--- src/rtl/rot_shift_pkg.sv ---
// Shared types for the serial rotate/shift engine: operation modes and FSM states.
package rot_shift_pkg;

    typedef enum logic [1:0] {
        ROL     = 2'b00,
        ROR     = 2'b01,
        SLL     = 2'b10,
        SRL_SRA = 2'b11
    } rs_mode_e;

    typedef enum logic [1:0] {
        IDLE = 2'b00,
        BUSY = 2'b01,
        DONE = 2'b10
    } rs_state_e;

endpackage

--- src/rtl/rot_shift_step.sv ---
// One-position rotate/shift step (purely combinational).
// Define ROT_SHIFT_ARITH_EN to make mode 11 an arithmetic right shift instead of logical.
module rot_shift_step
    import rot_shift_pkg::*;
#(
    parameter int unsigned WIDTH = 8
) (
    input  logic [WIDTH-1:0] data,
    input  logic [1:0]       mode,
    output logic [WIDTH-1:0] result
);

    always_comb begin
        result = data;
        unique case (rs_mode_e'(mode))
            ROL:     result = {data[WIDTH-2:0], data[WIDTH-1]};
            ROR:     result = {data[0], data[WIDTH-1:1]};
            SLL:     result = {data[WIDTH-2:0], 1'b0};
`ifdef ROT_SHIFT_ARITH_EN
            SRL_SRA: result = {data[WIDTH-1], data[WIDTH-1:1]};
`else
            SRL_SRA: result = {1'b0, data[WIDTH-1:1]};
`endif
            default: result = data;
        endcase
    end

endmodule

--- src/rtl/rot_shift_engine.sv ---
// Serial rotate/shift engine: one bit position per clock, valid/ready on both sides.
// Mode 11 is SRA when ROT_SHIFT_ARITH_EN is defined, SRL otherwise.
module rot_shift_engine
    import rot_shift_pkg::*;
#(
    parameter  int unsigned WIDTH = 8,
    localparam int unsigned AMT_W = $clog2(WIDTH)
) (
    input  logic             clk,
    input  logic             rst,
    input  logic             in_valid,
    output logic             in_ready,
    input  logic [WIDTH-1:0] in_data,
    input  logic [AMT_W-1:0] in_amt,
    input  logic [1:0]       in_mode,
    output logic             out_valid,
    input  logic             out_ready,
    output logic [WIDTH-1:0] out_data,
    output logic             busy
);

    rs_state_e        state;
    logic [WIDTH-1:0] data_r;
    logic [AMT_W-1:0] cnt;
    rs_mode_e         mode_r;
    logic [WIDTH-1:0] step_data;

    rot_shift_step #(
        .WIDTH(WIDTH)
    ) u_step (
        .data  (data_r),
        .mode  (mode_r),
        .result(step_data)
    );

    // All outputs are registered; out_data is only loaded on entry to DONE so it
    // holds the last result while idle or busy.
    always_ff @(posedge clk) begin
        if (rst) begin
            state     <= IDLE;
            in_ready  <= 1'b1;
            out_valid <= 1'b0;
            busy      <= 1'b0;
            out_data  <= '0;
            data_r    <= '0;
            cnt       <= '0;
            mode_r    <= ROL;
        end else begin
            unique case (state)
                IDLE: begin
                    if (in_valid) begin
                        data_r   <= in_data;
                        cnt      <= in_amt;
                        mode_r   <= rs_mode_e'(in_mode);
                        in_ready <= 1'b0;
                        busy     <= 1'b1;
                        if (in_amt == '0) begin
                            state     <= DONE;
                            out_valid <= 1'b1;
                            out_data  <= in_data;
                        end else begin
                            state <= BUSY;
                        end
                    end
                end
                BUSY: begin
                    data_r <= step_data;
                    cnt    <= cnt - AMT_W'(1);
                    if (cnt == AMT_W'(1)) begin
                        state     <= DONE;
                        out_valid <= 1'b1;
                        out_data  <= step_data;
                    end
                end
                DONE: begin
                    if (out_ready) begin
                        state     <= IDLE;
                        out_valid <= 1'b0;
                        busy      <= 1'b0;
                        in_ready  <= 1'b1;
                    end
                end
                default: begin
                    state     <= IDLE;
                    in_ready  <= 1'b1;
                    out_valid <= 1'b0;
                    busy      <= 1'b0;
                end
            endcase
        end
    end

endmodule
--- config.mk ---
export PLATFORM = ihp-sg13g2
export DESIGN_NAME = rot_shift_engine
export DESIGN_NICKNAME = d
export VERILOG_FILES = /design/src/rtl/rot_shift_pkg.sv /design/src/rtl/rot_shift_step.sv /design/src/rtl/rot_shift_engine.sv
export SDC_FILE = /design/constraint.sdc
export NUM_CORES = 1
export LEC_CHECK = 0
export ABC_AREA = 1
export BUFFER_PORTS_ARGS = -buffer_cell sg13g2_buf_2
export CORE_MARGIN = 22
export CORE_UTILIZATION = 42
export DETAILED_ROUTE_END_ITERATION = 10
export HOLD_SLACK_MARGIN = 0.08
export SYNTH_ARGS = -nofsm -noshare
export SYNTH_HDL_FRONTEND = slang
export SYNTH_HIERARCHICAL = 1
export SYNTH_SLANG_ARGS = --single-unit
--- constraint.sdc ---
create_clock -name clk -period 1.8 [get_ports clk]
set_clock_uncertainty 0.1 [all_clocks]
set_input_delay 0.27 -clock clk [delete_from_list [all_inputs] [get_ports clk]]
set_output_delay 0.27 -clock clk [all_outputs]
set_load 0.01 [all_outputs]
==> results of run 1 <==
==> layout by cell type (no fill, tap or decap), drive strengths merged <==
cell type  synthesis  layout
buf                7      44
nand2             32      32
dfrbpq            26      26
tiehi              1      26
nor2              24      24
a21oi             19      19
nand2b            18      18
inv               16      18
o21ai             17      17
nand3             13      13
nor2b             10      10
nor3               4       4
nand4              2       2
xnor2              1       1
nand3b             1       1
and3               1       1
==> critical path: cells and delay by family, from the launching register on <==
kind / cells / cell delay [ns]
compound gates: 1 / 0.16
buf+inv: 2 / 0.24
simple gates: 4 / 0.35
flops: 1 / 0.24
==> power breakdown <==
part           internal (mW)  switching (mW)
Sequential             0.894          0.0407
Combinational          0.163           0.197
Clock                  0.106           0.128
Total                   1.16           0.365
==> cells by family (layout without fill, tap and decap cells) <==
logic type             count (synthesis)  count (layout)  share of synthesized area
AND/OR/NAND/NOR                      105             105                      0.336
buffers and inverters                 23              62                     0.0690
flip-flops                            26              26                      0.466
other                                  1              26                    0.00265
XOR/XNOR                               1               1                    0.00531
AO/OA/AOI/OAI                         36              36                      0.121
==> metal layers <==
metal   vias up  global-route usage  routed length [um]
Metal5        -                   0                   0
Metal4        0                   0                  81
Metal3       10              0.0687                2100
Metal2      530               0.114                2550
Metal1      741                   -                   -
==> state kept, by name, indices dropped and copies added, names as in the netlist <==
register   flops
busy           1
out_valid      1
mode_r         2
data_r         8
out_data       8
in_ready       1
state          2
cnt            3
==> Yosys cell counts <==
cell / number / area, um^2
nor2_1: 23 / 167
nand2_1: 30 / 218
nand2b_1: 17 / 154
buf_1: 3 / 21.8
buf_16: 1 / 45.4
a21oi_2: 1 / 14.5
a21oi_1: 18 / 163
o21ai_1: 17 / 154
dfrbpq_1: 26 / 1270
inv_4: 1 / 10.9
nand3_1: 13 / 118
buf_2: 3 / 27.2
nor2b_2: 9 / 114
nand2b_2: 1 / 14.5
nor2b_1: 1 / 9.07
inv_2: 1 / 7.26
xnor2_1: 1 / 14.5
nand2_2: 2 / 21.8
inv_1: 14 / 76.2
nor2_2: 1 / 10.9
tiehi: 1 / 7.26
nor3_1: 3 / 27.2
nand3b_1: 1 / 12.7
nor3_2: 1 / 16.3
and3_1: 1 / 12.7
nand4_1: 2 / 21.8
==> through the flow <==
stage / util / instance area, um^2 / hold WS, ns
finish: 0.509 / 3240 / 0.141
global route: 0.509 / 3240 / 0.146
CTS: 0.509 / 3240 / 0.136
detailed placement: 0.496 / 3150 / 0.189
global placement: 0.496 / 3150 / 0.186
floorplan: - / 2920 / 0.165
==> path summary, 6_finish.rpt <==
kind	startpoint	end	slack, ns	cells past startpoint
worst min register to register	busy	busy	0.20	2
worst max-delay path	state[1]	out_data[2]	0.58	7
worst min-delay path	rst	busy	0.14	2
worst max register to register	state[1]	out_data[2]	0.58	7
==> area by class of cell <==
type                            instances  area, um^2
Clock inverter                          2        10.9
Multi-Input combinational cell        142        1260
Fill cell                             403        3130
Timing Repair Buffer                   39         332
Sequential cell                        26        1270
Tie cell                               26         189
Clock buffer                            5        72.6
Inverter                               16        94.3
==> results.cfg, run 1 <==
[status]
status = complete, no violations

[global_route]
grt_pass1_vias = 1380
grt_overflow = 0
grt_max_degree = 9
grt_pass1_wl_mm = 7.77
grt_usage = 0.0443
antenna_found_initial = 0

[power_and_ir_drop]
powerDensity_mw_per_mm2 = 472
p_leak_nw = 204
total_power_mw = 1.53
vdd_drop_max_uv = 3960

[critical_path]
crit_path_frequent_cell = nand2_1
slowest_delay_ns = 0.24
cp_max_fo = 7
crit_arrival_ns = 1.20
end_kind = flip-flop
cp.required_ns = 1.79
crit_slowest_cell = dfrbpq_1
start_kind = flip-flop
critPathKind = reg2reg
cp_cell_sequence = inv_1 > nand2_1 > buf_1 > o21ai_1 > nand3_1 > nand2_1 > nor2b_2

[logic_synthesis]
synth_cells = 192
avgSynthCellArea_um2 = 14.2
synth_warnings = 4
ys_ff_latch = 26
mappedNetlistArea_mm2 = 0.00273
seq_area_frac_synth = 0.466
synth_cell_types = 26

[floorplan]
core_region_area_mm2 = 0.00636
rows = 21
die_w_um = 125
die_h_um = 125
tap_cells = 0
dieArea_mm2 = 0.0155
start_util = 0.430
ioPinCount = 28

[cells_and_area]
fin_cells = 256
final_layout_size_suffix_gt1_frac = 0.191
finalNetCount = 273
area_delta_synth_final_pct = 18.4
antenna_cells = 0

[timing]
worstMarginPinSlew_ns = 0.310
relSlewSlack = 0.876
period_share = 0.675
setup_viol_count_final = 0
max_freq_ghz = 0.823
fin_ws_ns = 0.585
fanout_violations = 0
period_needed_ns = 1.22
tns_ns = 0
rsz0062_at_grt = no
drv_slew = 0
hold_viol = 0

[route]
via_per_inst = 5.00
drc = 0
wl_per_cell_um = 18.5
via_count = 1281
ant_nets = 0
drt-initial-drc-count = 52
firstDrtPassIters = 4
drt-total-wl_mm = 4.73

[clock_tree]
clock_path_buffers = 2
cts_setup_buffers = 0
cts_buffers = 5
cts_sinks = 26
hold_buffers = 0
insertion_delay_ns = 0.20
ctsRootBufferMaster = buf_4
cts_resized = 0
clk_pin_slew_ns = 0.05
cts_tree = done
htreeDepth = 2

[placed_design]
place_congestion = 0.491
io_buffers = 27
dp_cells = 249
dp_hpwl_mm = 3.87
place_ws_ns = 0.549

[job]
drv_cap = 0

[worst_hold_path]
hp-class = in2reg
No activity file was read; power rests on OpenSTA's default activity.
==> run 2, diff against run 1 <==
--- a/config.mk
+++ b/config.mk
@@ -11,6 +11,7 @@
 export CORE_UTILIZATION = 42
 export DETAILED_ROUTE_END_ITERATION = 10
 export HOLD_SLACK_MARGIN = 0.08
+export PLACE_DENSITY = 0.66
 export SYNTH_ARGS = -nofsm -noshare
 export SYNTH_HDL_FRONTEND = slang
 export SYNTH_HIERARCHICAL = 1
==> constraint.sdc (replaced) <==
create_clock -name clk -period 1 [get_ports clk]
set_clock_uncertainty 0.1 [all_clocks]
set_input_delay 0.15 -clock clk [delete_from_list [all_inputs] [get_ports clk]]
set_output_delay 0.15 -clock clk [all_outputs]
set_load 0.01 [all_outputs]
==> results.cfg, run 2 (synthesis results as in run 1) <==
[placed_design]
place_congestion = 0.489
io_buffers = 27
dpl-instance-area_mm2 = 0.00334
place_ws_ns = -0.0278
dp_hpwl_mm = 4.01

[power_and_ir_drop]
seqPwrFrac = 0.560
total_power_mw = 3.00
sw_frac_of_total = 0.243
p_leak_nw = 183
pwr-share-clk = 0.138
switchingPower_mw = 0.728
combinationalPowerShare = 0.302
intPower_mw = 2.27
powerDensity_mw_per_mm2 = 803
vdd_drop_max_uv = 7450

[cells_and_area]
final_area_mm2 = 0.00374
final_layout_size_suffix_gt1_frac = 0.302
regArea_mm2 = 0.00128
largestRegisters = data_r (8), out_data (8), cnt (3)
layout_common_cells = 35 x buf_2, 26 x nand2_1, 26 x tiehi
final_common_cell = buf_2
multi_input_area_mm2 = 0.00133
area_delta_synth_final_pct = 36.7
finalNetCount = 305
fill_cells = 375
antenna_cells = 0

[worst_hold_path]
hold_depth = 4
min_to = out_valid
hp-class = in2reg
min_from = rst

[timing]
hold_viol = 0
fin_ws_ns = -0.0555
max_freq_ghz = 0.947
fanout_violations = 0
drv_slew = 0
rsz0062_at_grt = yes
period_needed_ns = 1.06
setup_viol_count_final = 8
period_share = 1.06
tns_ns = -0.134
relSlewSlack = 0.933
worstMarginPinSlew_ns = 0.168

[floorplan]
die_w_um = 125
die_h_um = 125
start_util = 0.430
rows = 21
ioPinCount = 28
tap_cells = 0
dieArea_mm2 = 0.0155
core_region_area_mm2 = 0.00636

[clock_tree]
clk_pin_slew_ns = 0.05
cts_sinks = 26
cts_buffers = 5
ctsRootBufferMaster = buf_4
insertion_delay_ns = 0.20
cts_tree = done
clock_path_buffers = 2
htreeDepth = 2

[critical_path]
timing.critical_path.buf_inv = 1
cp_cell_sequence = nand2_2 > buf_8 > o21ai_1 > nand3_1 > nand2_1 > nor2b_2
crit_slowest_cell = dfrbpq_2
r2r-start = state[0]
cp.required_ns = 0.99
slowest_delay_ns = 0.24
cp_max_fo = 5
start_kind = flip-flop
crit_arrival_ns = 1.05
critPathKind = reg2reg
crit_family = simple AND/OR/NAND/NOR gates
cp.depth = 6
rrSetupSlack_ns = -0.06
end_kind = flip-flop
worstRegToRegCells = 6
r2r-end = out_data[7]

[route]
wl_per_cell_um = 18.9
via_count = 1458
via_per_inst = 5.06
drt-total-wl_mm = 5.45
ant_nets = 0
firstDrtPassIters = 4
drt-initial-drc-count = 57
drc = 0

[global_route]
grt_pass1_wl_mm = 8.14
antenna_found_initial = 0
grt_overflow = 0
grt_max_degree = 9
grt_pass1_vias = 1434
grt_usage = 0.0470

[status]
status = finished, violations left
violations = setup timing

[job]
drv_cap = 0
## run 2: final cells by class
| type | count | share of cell area |
|---|---|---|
| multi-input cells | 142 | 0.356 |
| flip-flops and latches | 26 | 0.343 |
| repair buffers | 71 | 0.203 |
| tie cells | 26 | 0.0505 |
| inverters | 16 | 0.0257 |
| clock buffers | 5 | 0.0194 |
| clock inverters | 2 | 0.00291 |
## run 2: power by group through the flow
stage                     registers [mW]  clock network, mW  logic [mW]
final                               1.68              0.414       0.906
after global routing                1.69              0.466       0.997
after CTS                           1.68              0.428       0.777
after detailed placement            1.70                  0       0.746
after global placement              1.69                  0       0.738
after floorplan                     1.70                  0       0.476
## run 2: worst reg2reg max path, stage delays in order (launching register included)
cell      delay (ns)
dfrbpq_2        0.24
nand2_2         0.10
buf_8           0.10
o21ai_1         0.15
nand3_1         0.14
nand2_1         0.08
nor2b_2         0.03
## run 2: how the worst max path moves through the flow
stage | startpoint | slack (ns) | end
2_1_floorplan | state[1] | 0.0004 | out_data[0]
4_1_cts | state[1] | 0.00005 | data_r[7]
3_5_place_dp | in_valid | -0.03 | out_data[2]
3_3_place_gp | mode_r[0] | -0.009 | out_data[2]
5_1_grt | state[0] | -0.13 | out_data[7]
6_report | state[0] | -0.06 | out_data[7]
## run 2: stage by stage
step                hold slack [ns]  utilization  std cells
global placement              0.182        0.525        265
finish                       0.0988        0.587        288
global route                  0.103        0.587        288
floorplan                     0.103            -        217
detailed placement            0.192        0.525        265
CTS                          0.0945        0.552        278
## run 2: repair_timing
action                                 CTS  global route
hold buffers                             3             0
pin swaps                                2            13
endpoints found under the hold margin    6             0
setup endpoints to repair               19            25
setup buffers                            3            10
resized for setup                        7            26
## run 2: metal layers
metal / part of all wire / wire length [um] / GRT usage
Metal2: 0.56 / 3080 / 0.119
Metal3: 0.40 / 2210 / 0.0742
Metal4: 0.032 / 173 / 0
Metal5: 0 / 0 / 0
==> run 3, diff against run 2 <==
--- a/config.mk
+++ b/config.mk
@@ -8,10 +8,9 @@
 export ABC_AREA = 1
 export BUFFER_PORTS_ARGS = -buffer_cell sg13g2_buf_2
 export CORE_MARGIN = 22
-export CORE_UTILIZATION = 42
+export CORE_UTILIZATION = 40
 export DETAILED_ROUTE_END_ITERATION = 10
 export HOLD_SLACK_MARGIN = 0.08
-export PLACE_DENSITY = 0.66
 export SYNTH_ARGS = -nofsm -noshare
 export SYNTH_HDL_FRONTEND = slang
 export SYNTH_HIERARCHICAL = 1
==> results.cfg, run 3 (synthesis results as in run 1) <==
[cells_and_area]
antenna_cells = 0
final_layout_size_suffix_gt1_frac = 0.304
largestRegisters = data_r (8), out_data (8), cnt (3)
final_common_cell = buf_2
finalNetCount = 300
layout_common_cells = 35 x buf_2, 27 x nand2_1, 26 x tiehi
area_delta_synth_final_pct = 34.7

[floorplan]
ioPinCount = 28
die_w_um = 127
core_region_area_mm2 = 0.00655
tap_cells = 0
die_h_um = 127
rows = 21
dieArea_mm2 = 0.0160
start_util = 0.417

[route]
via_count = 1413
drc = 0
firstDrtPassIters = 5
drt-total-wl_mm = 5.11
ant_nets = 0
via_per_inst = 4.99
drt-initial-drc-count = 38
wl_per_cell_um = 18.1

[global_route]
grt_usage = 0.0458
grt_pass1_wl_mm = 8.22
antenna_found_initial = 0
grt_max_degree = 9
grt_overflow = 0
grt_pass1_vias = 1509

[critical_path]
rrSetupSlack_ns = -0.02
worstRegToRegCells = 8
cp.required_ns = 0.98
cp_max_fo = 8
r2r-start = state[1]
end_kind = flip-flop
start_kind = flip-flop
r2r-end = out_data[7]
crit_arrival_ns = 1.00
critPathKind = reg2reg

[power_and_ir_drop]
powerDensity_mw_per_mm2 = 807
p_leak_nw = 198
total_power_mw = 2.97
vdd_drop_max_uv = 4760

[timing]
fin_ws_ns = -0.0231
max_freq_ghz = 0.977
rsz0062_at_grt = yes
setup_viol_count_final = 7
period_share = 1.02
period_needed_ns = 1.02
fanout_violations = 0
worstMarginPinSlew_ns = 0.164
hold_viol = 0
relSlewSlack = 0.935
tns_ns = -0.147
drv_slew = 0

[worst_hold_path]
min_from = rst
hold_depth = 4
hp-class = in2reg
min_to = out_valid

[clock_tree]
cts_tree = done
cts_buffers = 5
clk_pin_slew_ns = 0.05
htreeDepth = 2
insertion_delay_ns = 0.20
cts_sinks = 26
ctsRootBufferMaster = buf_4
clock_path_buffers = 2

[placed_design]
dp_hpwl_mm = 3.94
place_congestion = 0.474
io_buffers = 27

[status]
violations = setup timing
status = finished, violations left

[job]
drv_cap = 0
## run 3: cell count changes in the layout (fill, tap and decap cells not counted), sizes merged
cell,change
buf,-5
## run 3: how the worst max path moves through the flow
stage	slack, ns	start	end	cells past startpoint
after floorplan	0.0004	state[1]	out_data[0]	6
after global placement	-0.02	state[1]	out_data[2]	7
after detailed placement	-0.05	state[1]	out_data[2]	7
after CTS	0.002	state[1]	data_r[6]	8
after global routing	-0.08	state[1]	out_data[0]	8
final	-0.02	state[1]	out_data[7]	8
## run 3: what timing repair did
item / 4_1_cts / 5_1_grt
pin swaps: 2 / 2
resized for setup: 4 / 25
endpoints found under the setup margin: 19 / 26
setup buffers: 4 / 4
hold buffers: 3 / 0
hold endpoints to repair: 6 / 0
## run 3: cell type report
type	count	area, um^2
fill	386	2870
inverter	16	96.2
clock buffer	5	72.6
sequential	26	1280
clock inverter	2	10.9
tie	26	189
multi-input combinational	142	1330
timing repair buffer	66	706
## run 3: per-stage QoR
stage | hold WS [ns] | instances | utilization | worst slack [ns] | instance area (um^2)
global route | 0.102 | 283 | 0.562 | -0.0791 | 3680
detailed placement | 0.191 | 265 | 0.510 | -0.0471 | 3340
floorplan | 0.103 | 217 | - | 0.000408 | 2920
global placement | 0.180 | 265 | 0.510 | -0.0213 | 3340
CTS | 0.0874 | 279 | 0.538 | 0.00227 | 3530
finish | 0.103 | 283 | 0.562 | -0.0231 | 3680
## run 3: critical path: stages, from the launching register on
cell and delay (ns):
dfrbpq_2 0.21, buf_2 0.09, nor2_2 0.04, nor2b_2 0.08, nor2b_2 0.08, nand2_2 0.08
buf_8 0.10, nand2b_1 0.04, nor2b_2 0.09
## run 3: power by group
group          switching, mW  internal, mW
Clock                  0.225         0.191
Combinational          0.429         0.452
Sequential            0.0626          1.61
## run 3: per-layer routing
| metal | vias up | wire [um] | global-route usage |
|---|---|---|---|
| Metal1 | 795 | - | - |
| Metal2 | 594 | 2850 | 0.115 |
| Metal3 | 24 | 2190 | 0.0724 |
| Metal4 | 0 | 72 | 0.000890 |
| Metal5 | - | 0 | 0 |
